## src/rtl/risc_spm_processing_unit.sv

```systemverilog
// RISC-SPM datapath: register file, PC, IR, address register, ALU operand Y,
// zero flag Z, and the two bus multiplexers. Executes the control word
// issued by the control unit each cycle.
module risc_spm_processing_unit #(
  parameter int unsigned word_size = 8,
  parameter int unsigned op_size   = 4,
  parameter int unsigned Sel1_size = 3,
  parameter int unsigned Sel2_size = 2
) (
  input  logic                 clk,
  input  logic                 rst,
  input  logic                 Load_R0,
  input  logic                 Load_R1,
  input  logic                 Load_R2,
  input  logic                 Load_R3,
  input  logic                 Load_PC,
  input  logic                 Inc_PC,
  input  logic [Sel1_size-1:0] Sel_Bus_1_Mux,
  input  logic [Sel2_size-1:0] Sel_Bus_2_Mux,
  input  logic                 Load_IR,
  input  logic                 Load_Add_R,
  input  logic                 Load_Reg_Y,
  input  logic                 Load_Reg_Z,
  input  logic [word_size-1:0] mem_word,
  output logic [word_size-1:0] instruction,
  output logic                 zero,
  output logic [word_size-1:0] address,
  output logic [word_size-1:0] Bus_1
);

  localparam logic [op_size-1:0] OP_NOP = op_size'(0);
  localparam logic [op_size-1:0] OP_ADD = op_size'(1);
  localparam logic [op_size-1:0] OP_SUB = op_size'(2);
  localparam logic [op_size-1:0] OP_AND = op_size'(3);
  localparam logic [op_size-1:0] OP_NOT = op_size'(4);
  localparam logic [op_size-1:0] OP_EQZ = op_size'(9);

  logic [word_size-1:0] r0, r1, r2, r3;
  logic [word_size-1:0] pc, ir, add_r, reg_y;
  logic                 reg_z;
  logic [word_size-1:0] bus_2;
  logic [word_size-1:0] alu_out;
  logic                 alu_zero;
  logic [op_size-1:0]   opcode;

  assign opcode = ir[word_size-1 -: op_size];

  // Bus_1 source select; unused or unknown selects drive zero
  always_comb begin
    Bus_1 = '0;
    case (Sel_Bus_1_Mux)
      Sel1_size'(0): Bus_1 = r0;
      Sel1_size'(1): Bus_1 = r1;
      Sel1_size'(2): Bus_1 = r2;
      Sel1_size'(3): Bus_1 = r3;
      Sel1_size'(4): Bus_1 = pc;
      default:       Bus_1 = '0;
    endcase
  end

  // Bus_2 source select: ALU result, Bus_1, memory read word, or zero
  always_comb begin
    bus_2 = '0;
    case (Sel_Bus_2_Mux)
      Sel2_size'(0): bus_2 = alu_out;
      Sel2_size'(1): bus_2 = Bus_1;
      Sel2_size'(2): bus_2 = mem_word;
      default:       bus_2 = '0;
    endcase
  end

  // ALU: data_1 = Y, data_2 = Bus_1; arithmetic wraps, carry/borrow dropped
  always_comb begin
    alu_out = '0;
    case (opcode)
      OP_NOP:  alu_out = '0;
      OP_ADD:  alu_out = reg_y + Bus_1;
      OP_SUB:  alu_out = Bus_1 - reg_y;
      OP_AND:  alu_out = reg_y & Bus_1;
      OP_NOT:  alu_out = ~Bus_1;
      OP_EQZ:  alu_out = reg_y ^ Bus_1;
      default: alu_out = '0;
    endcase
  end

  assign alu_zero = (alu_out == '0);

  // Datapath state; all loads take the pre-edge Bus_2 value
  always_ff @(posedge clk or negedge rst) begin
    if (!rst) begin
      r0    <= '0;
      r1    <= '0;
      r2    <= '0;
      r3    <= '0;
      pc    <= '0;
      ir    <= '0;
      add_r <= '0;
      reg_y <= '0;
      reg_z <= 1'b0;
    end else begin
      if (Load_R0)    r0    <= bus_2;
      if (Load_R1)    r1    <= bus_2;
      if (Load_R2)    r2    <= bus_2;
      if (Load_R3)    r3    <= bus_2;
      if (Load_IR)    ir    <= bus_2;
      if (Load_Add_R) add_r <= bus_2;
      if (Load_Reg_Y) reg_y <= bus_2;
      if (Load_Reg_Z) reg_z <= alu_zero;
      if (Load_PC)     pc <= bus_2;
      else if (Inc_PC) pc <= pc + word_size'(1);
    end
  end

  assign instruction = ir;
  assign zero        = reg_z;
  assign address     = add_r;

endmodule

```

## config.mk

```make
export PLATFORM = ihp-sg13g2
export DESIGN_NAME = risc_spm_processing_unit
export DESIGN_NICKNAME = d
export VERILOG_FILES = /design/src/rtl/risc_spm_processing_unit.sv
export SDC_FILE = /design/constraint.sdc
export NUM_CORES = 1
export LEC_CHECK = 0
export ABC_AREA = 0
export CORE_MARGIN = 20
export CORE_UTILIZATION = 63
export DETAILED_ROUTE_END_ITERATION = 16
export DONT_BUFFER_PORTS = 1
export GPL_ROUTABILITY_DRIVEN = 0
export PLACE_DENSITY = 0.84
export SLEW_MARGIN = 10
export SYNTH_ARGS = -nofsm -noshare
export SYNTH_HDL_FRONTEND = slang
export SYNTH_SLANG_ARGS = --single-unit
```

## constraint.sdc

```tcl
create_clock -name clk -period 2.9 [get_ports clk]
set_input_delay 0.58 -clock clk [delete_from_list [all_inputs] [get_ports clk]]
set_output_delay 0.58 -clock clk [all_outputs]
set_load 0.005 [all_outputs]
```

-- After elaboration in Yosys (flattened, before gate mapping)
Index checks and enable logic that the tools add are counted.
- register bits after elaboration: 65
- input bits: 25
- $add $sub $neg: 3
- equality and inequality tests: 11
- muxes and demuxes: 5
- bitwise operators: 3
- reductions and logical operators: 4
- operators by type and width (operator ; number):
    case mux 8 bit (5 select lines) ; 2
    case mux 8 bit (3 select lines) ; 1
    2-to-1 mux 8 bit ; 2
    adder 8 x 1 -> 8 bit, second input constant ; 1
    adder 8 bit ; 1
    AND 8 bit ; 1
    equality test 4 x 2 -> 1 bit, second input constant ; 2
    logical NOT 8 bit ; 1
    NOT 8 bit ; 1
    subtractor 8 bit ; 1
    XOR 8 bit ; 1
    equality test 3 x 2 -> 1 bit, second input constant ; 2
    equality test 4 x 1 -> 1 bit, second input constant ; 1
    equality test 4 x 3 -> 1 bit, second input constant ; 1
    equality test 4 bit, second input constant ; 1
    equality test 3 x 1 -> 1 bit, second input constant ; 1
    equality test 3 bit, second input constant ; 1
    logical NOT 3 bit ; 1
    equality test 2 x 1 -> 1 bit, second input constant ; 1
    equality test 2 bit, second input constant ; 1
    logical NOT 2 bit ; 1
    nonzero test 2 bit ; 1

-- Logic depth before layout (Yosys ltp)
Gate-level depths: netlist of the first run.
- depth after elaboration: 6
- mapped depth: 14
- depth with buffers taken out: 11

-- Worst setup path before layout of the first run
Ideal clock, no wire load.
- path type: input -> register
- start point: in Sel_Bus_1_Mux[0]
- end point: reg pc[7]
- library setup time: 0.118 ns
- data arrival time: 2.152 ns
- slack: 0.630 ns
- cell stages on the path: 14
- buffers on the path: 3
- cell sequence: buf_8 -> nor2b_2 -> buf_8 -> a22oi_1 -> and2_2 -> inv_8 -> a221oi_1 -> a21o_2 -> or4_2 -> nand2_2 -> mux2_1 -> a221oi_1 -> buf_4 -> mux2_1
- cells in the longest elaborated chain, start to end: 6
- ends and longest elaborated chain (what ; RTL line ; source):
    start: declaration ; 18 ; input logic [Sel1_size-1:0] Sel_Bus_1_Mux,
    equality test 3 bit, or another cell as far along ; 51 ; case (Sel_Bus_1_Mux)
    case mux 8 bit (5 select lines) * ; 51 ;
    named net Bus_1[3] ; 28 ; output logic [word_size-1:0] Bus_1
    subtractor 8 bit / adder 8 bit (equally long branches) ; 78, 77 ;
    case mux 8 bit (5 select lines) * ; 75 ; case (opcode)
    case mux 8 bit (3 select lines) * ; 64 ; case (Sel_Bus_2_Mux)
    2-to-1 mux 8 bit * ; 109 ; if (Load_PC) pc <= bus_2;
    end signal: assignment ; 109 ;
    end signal: assignment ; 110 ; else if (Inc_PC) pc <= pc + word_size'(1);
    end: declaration ; 39 ; logic [word_size-1:0] pc, ir, add_r, reg_y;
Mark *: on every way through the listed nets, which the timed path passes. The rest lies on a longest branch.
A chain may end at the register's enable or synchronous reset.

-- Worst setup path in the final report of the first run
Ends and elaborated chain as after synthesis.

==> results of run 1 <==
## cell usage after synthesis
cell / count
nor4_1: 4
nand2b_1: 10
a21o_2: 1
buf_16: 1
or4_2: 1
xor2_1: 5
a21oi_2: 8
inv_8: 1
and2_2: 1
buf_4: 4
a21oi_1: 48
nor2_1: 58
nor2b_2: 3
a221oi_1: 4
and3_1: 6
nand2_2: 2
or4_1: 2
o21ai_1: 24
dfrbpq_1: 65
inv_1: 18
nand3_1: 13
nand4_1: 3
nor2_2: 2
xnor2_1: 23
buf_2: 10
or3_1: 3
a21o_1: 6
buf_8: 5
and2_1: 8
nor2b_1: 14
mux2_1: 41
nor3_1: 5
buf_1: 22
nand2_1: 26
or2_1: 2
a22oi_1: 26
nor3_2: 1
## logic make-up after synthesis
family / count (synthesis) / share of synthesized area (%)
buffers and inverters: 61 / 7.79
flip-flops: 65 / 42.2
XOR/XNOR: 28 / 5.38
AO/OA/AOI/OAI: 117 / 15.9
multiplexers: 41 / 9.85
AND/OR/NAND/NOR: 164 / 18.9
## final timing paths
| check | start | end | slack, ps | cells past startpoint |
|---|---|---|---|---|
| max in group asynchronous | rst | reg_y[5] | 2500 | 0 |
| min in group asynchronous | rst | r3[0] | 340 | 0 |
| hold / removal | r0[4] | r0[4] | 300 | 2 |
| setup / recovery | Sel_Bus_1_Mux[0] | pc[7] | 640 | 13 |
| hold reg to reg | r0[4] | r0[4] | 300 | 2 |
| setup reg to reg | instruction[5] | pc[7] | 670 | 12 |
## registers in the layout, summed over array words and instances, names as in the netlist
| signal | flops |
|---|---|
| instruction | 8 |
| address | 8 |
| pc | 8 |
| reg_y | 8 |
| zero | 1 |
| r0 | 8 |
| r1 | 8 |
| r2 | 8 |
| r3 | 8 |
## cell type report
| cell class | instances | area, um2 | share of cell area [%] |
|---|---|---|---|
| Clock buffer | 17 | 392 | 5.10 |
| Inverter | 19 | 116 | 1.51 |
| Timing Repair Buffer | 18 | 131 | 1.70 |
| Multi-Input combinational cell | 350 | 3780 | 49.2 |
| Clock inverter | 15 | 81.6 | 1.06 |
| Sequential cell | 65 | 3180 | 41.5 |
## placed cells by master, fill, tap and decap left out, types with 13 or more instances in the layout
cell type  count
a22oi_1       26
nand3_1       13
nor2_1        58
dfrbpq_1      65
nand2_1       26
o21ai_1       24
nor2b_1       14
buf_1         18
mux2_1        41
a21oi_1       48
buf_8         16
inv_1         33
xnor2_1       23
## stage by stage
stage | area, um2 | power [mW]
4_1_cts | 7680 | 2.76
5_1_grt | 7680 | 2.87
3_3_place_gp | 7210 | 2.03
3_5_place_dp | 7210 | 2.06
2_1_floorplan | 7550 | 1.96
6_report | 7680 | 2.76
## critical path: cells and delay by family
kind / cells / cell delay [ps]
and+or+nand+nor: 4 / 610
muxes: 2 / 320
AOI/OAI and AO/OA: 4 / 550
buffers and inverters: 3 / 400
## power groups by stage
stage / combinational, mW / sequential, mW / clock [mW]
after floorplan: 0.504 / 1.45 / 0
after global placement: 0.553 / 1.48 / 0
after detailed placement: 0.575 / 1.49 / 0
after CTS: 0.579 / 1.48 / 0.710
after global routing: 0.639 / 1.49 / 0.744
final: 0.587 / 1.47 / 0.702
## metal layers
layer   track usage (%)  part of all wire, %  routed length [um]  up-vias
Metal1                -                    -                   -     1685
Metal2             23.2                   48                7230     1688
Metal3             15.1                   45                6800      155
Metal4            0.671                  6.3                 945        7
Metal5                0                 0.17                  26        -
==> results.toml, run 1 <==
[run_status]
outcome = "finished, violations left"
violations = "max-fanout violations"

[pwr]
pwr-share-comb_pct = 21.2
pwr-share-clk_pct = 25.4
p_int_mw = 2.09
power.share.switching_pct = 24.3
peakVddDrop_uv = 3170
powerDensity_nw_per_um2 = 360
power_frac_seq_pct = 53.4
p_leak_nw = 285
power.switching_uw = 672

[final_layout]
nets = 496
finalCoreUtilization_pct = 66.6
nFillCells = 564
drive_gt1_share_pct = 7.64
fin_cells = 484
area_growth_pct = 1.75
diodes = 0

[clocking]
clk_pin_slew_worst_paths_ps = 30
cts_tree = "done"
numCtsBuffers = 17
hold_buffers = 0
clockRootBuffer = "buf_4"
cts_buffer_depth = 2
post-cts-setup-buffers = 0
htree_num_levels = 4
post_cts_resized = 0
clock-sinks = 65
clk-insertion-delay-late_ps = 330

[placed_design]
dp_slack_ps = 356
place_hpwl_mm = 11.1
io_buffers = 0
dp.cells = 452

[route]
drc_errors = 0
routed_wl_mm = 15.0
dr.first_iter.drc_count = 307
drtPass1Iterations = 5
vias = 3535
wl_per_cell_um = 31.0
vias_per_cell = 7.30
ant_nets = 0

[global_routing]
antenna_found_initial = 0
overflow = 0
grt_pass1_wl_mm = 23.3
grt_usage_pct = 9.50
grt_max_degree = 66
grt_pass1_vias = 3370

[floorplan]
placementRows = 28
dieArea_um2 = 22300
io_pins = 50
die-width_um = 149
core_area_um2 = 11500
taps = 0
start_util_pct = 65.5
die_h_um = 149

[sta]
skew_ps = 4.48
layout_min_cycle_time_ps = 2260
tightest_slew_ps = 520
whs_ps = 303
drv_fanout = 1
hold_violations = 0
slew_violations = 0
period_share_pct = 77.8
slew_headroom_pct = 79.3
setup_viol = 0
max_freq_mhz = 443
fin_tns_setup_ps = 0
fin_ws_ps = 644
rsz0062_at_grt = "no"

[synth]
netlist.area_leader.share_pct = 42.2
netlist_area_um2 = 7550
ys_ff_latch = 65
yosysSeqAreaShare_pct = 42.2
synth.avg_cell_area_um2 = 15.9
ys_types = 37
yosysWarningCount = 1
yosysTopAreaCell = "dfrbpq_1"
syn_nets = 501
synth_area_leaders = "dfrbpq_1, mux2_1, a21oi_1"
syn-instance-count = 476

[worst_setup_path]
slowest_delay_ps = 270
crit_required_ps = 3110
cp.arrival_ps = 2470
path_max_fanout = 9
crit_path_top_delay_cell = "or4_2"
crit_chain = "nor2b_2, buf_1, a22oi_1, and2_2, inv_8, a221oi_1, a21o_2, or4_2, nand2_2, mux2_1, a221oi_1, buf_1, mux2_1"
cp-start-kind = "input pin"
crit_type = "input pin to register"
end_kind = "register"

[job]
drv_cap = 0

[hold_path]
hp-class = "register to register"
No activity file was read; power rests on OpenSTA's default activity.
==> run 2: changes to the inputs <==
- CORE_UTILIZATION: 63 -> 57
- PLACE_DENSITY: 0.84 -> 0.8
- clock period: 2.9 -> 1.94 ns (I/O delays scaled with it)
==> run 2 against run 1 <==
The run still ends with max-fanout violations unresolved. Cell area is 9.8% higher. Core utilization rose by 0.43 points. Cell count is 13% higher. Sequential cell count is the same. Total power grew 57%. First-iteration DRC count fell by 3.3%. Sequential share of layout area is 3.7 points lower. Global-route usage decreased by 0.45 points. Critical path type is now register to register.
==> results.toml, run 2 (synthesized netlist as in run 1, its figures left out) <==
[run_status]
outcome = "finished, violations left"
violations = "max-fanout violations"

[worst_setup_path]
cp-start-kind = "register"
cp-endpoint = "pc[3]"
crit_top_cell = "a22oi_1"
path_max_fanout = 8
cp.arrival_ps = 2120
r2r_start = "pc[3]"
cp.buffers_inverters = 3
path_depth = 13
slowest_delay_ps = 200
cp_top_family = "simple AND/OR/NAND/NOR gates"
crit_required_ps = 2150
crit_chain = "mux2_1, a22oi_1, and2_2, inv_8, buf_8, xnor2_1, and3_1, a22oi_1, nand4_1, mux2_1, a22oi_1, buf_8, o21ai_1"
crit_type = "register to register"
end_kind = "register"
setup.worst_path.start = "pc[3]"
r2r_end = "pc[3]"
r2r_slack_ps = 30
reg2regPathDepth = 13
crit_path_top_delay_cell = "dfrbpq_2"

[hold_path]
hp-class = "input pin to register"

[global_routing]
grt_usage_pct = 9.05
overflow = 0
antenna_found_initial = 0
grt_pass1_wl_mm = 24.4
grt_pass1_vias = 3611
grt_max_degree = 66

[clocking]
clk-insertion-delay-late_ps = 330
hold_buffers = 0
cts_buffer_depth = 2
numCtsBuffers = 17
clk_pin_slew_worst_paths_ps = 30
clock-sinks = 65
htree_num_levels = 4
clockRootBuffer = "buf_4"
cts_tree = "done"

[pwr]
finalPower_mw = 4.32
p_leak_nw = 316
peakVddDrop_uv = 8520
powerDensity_nw_per_um2 = 513

[route]
drc_errors = 0
vias = 3802
wl_per_cell_um = 29.3
dr.first_iter.drc_count = 297
routed_wl_mm = 16.1
drtPass1Iterations = 4
ant_nets = 0
vias_per_cell = 6.93

[placed_design]
dpl-instance-area_um2 = 7710
dp_slack_ps = -222
place_hpwl_mm = 11.7
dp.cells = 504
io_buffers = 0

[final_layout]
finalCoreUtilization_pct = 67.0
postLayoutCellArea_um2 = 8430
nFillCells = 592
final-seq-area_um2 = 3190
nets = 561
fin_cells = 549
area_growth_pct = 11.7
diodes = 0
multiInputGateArea_um2 = 3910
drive_gt1_share_pct = 14.4
final_cell_mix = "buf_1, dfrbpq_1, nor2_1"
final_common_cell = "buf_1"

[sta]
tightest_slew_ps = 406
max_freq_mhz = 522
drv_fanout = 1
fin_ws_ps = 26.0
skew_ps = 5.28
layout_min_cycle_time_ps = 1910
rsz0062_at_grt = "yes"
hold_violations = 0
slew_headroom_pct = 83.8
slew_violations = 0
setup_viol = 0
period_share_pct = 98.7

[floorplan]
placementRows = 29
dieArea_um2 = 24100
taps = 0
start_util_pct = 60.0
die-width_um = 155
die_h_um = 155
core_area_um2 = 12600
io_pins = 50

[job]
drv_cap = 0
## run 2: worst min-delay path by stage
| stage | from | endpoint | slack, ps | depth (start not counted) |
|---|---|---|---|---|
| 5_1_grt | Load_PC | pc[6] | 100 | 1 |
| 3_5_place_dp | r2[1] | r2[1] | 290 | 2 |
| 4_1_cts | Load_PC | pc[6] | 110 | 1 |
| 3_3_place_gp | r2[2] | r2[2] | 290 | 2 |
| 2_1_floorplan | zero | zero | 270 | 2 |
| 6_report | Load_Add_R | address[6] | 130 | 1 |
## run 2: timing repair
| action | CTS | global route |
|---|---|---|
| setup buffers | 1 | 13 |
| gates resized for setup | 1 | 30 |
| pin swaps | 1 | 30 |
| setup endpoints to repair | 8 | 49 |
## run 2: worst register-to-register path: stages, from the launching register on
cell,delay (ps)
dfrbpq_2,200
mux2_1,120
a22oi_1,150
and2_2,190
inv_8,40
buf_8,70
xnor2_1,140
and3_1,110
a22oi_1,80
nand4_1,200
mux2_1,170
a22oi_1,140
buf_8,140
o21ai_1,60
## run 2: cell type report
cell class	count	area share, %
flip-flops and latches	65	37.8
multi-input cells	350	46.4
clock inverters	15	0.968
inverters	19	1.40
repair buffers	83	8.84
clock buffers	17	4.65
## run 2: power breakdown
| part | total (mW) | switching [mW] | internal [mW] |
|---|---|---|---|
| registers | 2.20 | 0.108 | 2.09 |
| clock network | 1.05 | 0.402 | 0.644 |
| logic | 1.08 | 0.560 | 0.518 |
## run 2: metal layers
metal / GRT usage [%] / wire, um / vias to the layer above
Metal1: - / - / 1813
Metal2: 23.0 / 8220 / 1807
Metal3: 14.1 / 7000 / 176
Metal4: 0.173 / 826 / 6
Metal5: 0 / 47 / -
## run 2: through the flow
step	hold slack, ps	TNS (ps)
2_1_floorplan	270	-773
3_3_place_gp	290	-5770
3_5_place_dp	292	-8660
4_1_cts	115	0
5_1_grt	95.7	-2440
6_report	126	0
==> run 3: changes to the inputs <==
- CELL_PAD_IN_SITES_DETAIL_PLACEMENT: not set -> 1
- CELL_PAD_IN_SITES_GLOBAL_PLACEMENT: not set -> 2
- CORE_UTILIZATION: 57 -> 38
- PLACE_DENSITY: 0.8 -> 0.87
==> run 3 against run 2 <==
The flow finishes with violations (max-fanout violations, negative setup slack). First-iteration DRC count is 16% lower. Via count rose by 1.6%. Critical path depth is 1 lower. Total power grew 20%. Cell area increased by 8.2%. Critical endpoint is now instruction[7].
==> results.toml, run 3 (synthesized netlist as in run 1, its figures left out) <==
[run_status]
outcome = "finished, violations left"
violations = "max-fanout violations, negative setup slack"

[worst_setup_path]
cp.arrival_ps = 2240
cp-start-kind = "register"
cp_top_family = "simple AND/OR/NAND/NOR gates"
crit_path_top_delay_cell = "or4_2"
end_kind = "register"
crit_top_cell = "mux2_1"
slowest_delay_ps = 240
cp.buffers_inverters = 2
crit_type = "register to register"
crit_required_ps = 2110
crit_chain = "nor2b_2, buf_2, a22oi_1, xnor2_1, nor2_2, nand2b_1, or4_2, nand2_2, mux2_1, a221oi_1, buf_4, mux2_1"
path_max_fanout = 8

[final_layout]
diodes = 0
postLayoutCellArea_um2 = 9120
nets = 589
final_cell_mix = "buf_1, dfrbpq_1, nor2_1"
fin_cells = 577
area_growth_pct = 20.9
drive_gt1_share_pct = 16.6
final_common_cell = "buf_1"

[sta]
fin_ws_ps = -130
layout_min_cycle_time_ps = 2070
hold_violations = 0
setup_viol = 36
rsz0062_at_grt = "yes"
tightest_slew_ps = 454
period_share_pct = 107
drv_fanout = 1
slew_violations = 0
slew_headroom_pct = 81.9
fin_tns_setup_ps = -1540
max_freq_mhz = 483
skew_ps = 18.8

[placed_design]
dpl-instance-area_um2 = 7760
dp.cells = 510
io_buffers = 0
place_hpwl_mm = 13.3

[floorplan]
start_util_pct = 39.4
die-width_um = 181
io_pins = 50
core_area_um2 = 19100
die_h_um = 181
taps = 0
dieArea_um2 = 32700
placementRows = 36

[pwr]
p_int_mw = 3.92
pwr-share-clk_pct = 34.5
peakVddDrop_uv = 5450
power.switching_mw = 1.26
power.share.switching_pct = 24.4
pwr-share-comb_pct = 23.1
p_leak_nw = 628
powerDensity_nw_per_um2 = 569
power_frac_seq_pct = 42.4

[global_routing]
grtUsagemetal2_pct = 19.8
top_usage_layer = "Metal2"
antenna_found_initial = 0
overflow = 0
grt.metal4_usage_pct = 0.314
grt_pass1_vias = 3852
use_metal3_pct = 11.5
grt_max_degree = 66
grt_pass1_wl_mm = 28.2
grt_usage_pct = 7.65

[clocking]
cts_buffer_depth = 2
cts_tree = "done"
numCtsBuffers = 17
htree_num_levels = 4
clock-sinks = 65
clockRootBuffer = "buf_8"
hold_buffers = 0
clk-insertion-delay-late_ps = 300
clk_pin_slew_worst_paths_ps = 30

[route]
wl_per_cell_um = 33.8
drc_errors = 0
drtPass1Iterations = 4
metal2_length_mm = 10.6
wl_metal4_um = 870
routed_wl_mm = 19.5
dr.first_iter.drc_count = 248
vias_per_cell = 6.69
ant_nets = 0
vias = 3863
routed-wl-metal3_mm = 8.07

[job]
drv_cap = 0

[hold_path]
hp-class = "input pin to register"
[run 3: path summary, 6_finish.rpt]
path	startpoint	to	slack (ps)	cells after the start
worst min-delay path	Load_Add_R	address[6]	160	1
max in group asynchronous	rst	r2[6]	1690	0
worst min register to register	r0[0]	r0[0]	300	2
worst max-delay path	instruction[5]	instruction[7]	-130	12
worst max register to register	instruction[5]	instruction[7]	-130	12
min in group asynchronous	rst	address[1]	190	0
[run 3: power by group through the flow]
stage          registers (mW)  clock network (mW)  logic [mW]
6_report                 2.20                1.79        1.20
5_1_grt                  2.22                1.87        1.31
4_1_cts                  2.20                1.81        1.07
3_5_place_dp             2.21                   0        1.02
3_3_place_gp             2.20                   0       0.978
2_1_floorplan            2.17                   0       0.757
[run 3: layout make-up]
type                    instances  area (um2)
fillers                      1306       10000
multi-input cells             350        3960
flip-flops and latches         65        3190
repair buffers                111        1020
clock buffers                  17         749
inverters                      19         118
clock inverters                15        81.6
[run 3: per-layer routing]
metal	part of all wire, %	vias to the layer above
Metal4	4.5	2
Metal3	41	104
Metal1	-	1879
Metal2	54	1878
Metal5	0.051	-
[run 3: timing repair]
item | CTS | global route
endpoints found under the setup margin | 34 | 58
setup buffers | 19 | 37
pin swaps | 13 | 30
gates resized for setup | 11 | 38
[run 3: metrics by stage]
| step | utilization (%) | setup WS (ps) | hold WS [ps] | total power [mW] |
|---|---|---|---|---|
| 5_1_grt | 47.7 | -272 | 127 | 5.39 |
| 3_5_place_dp | 40.6 | -388 | 294 | 3.23 |
| 6_report | 47.7 | -130 | 159 | 5.19 |
| 4_1_cts | 45.8 | -24.1 | 142 | 5.08 |
| 3_3_place_gp | 40.6 | -280 | 290 | 3.18 |
| 2_1_floorplan | - | -78.5 | 270 | 2.93 |
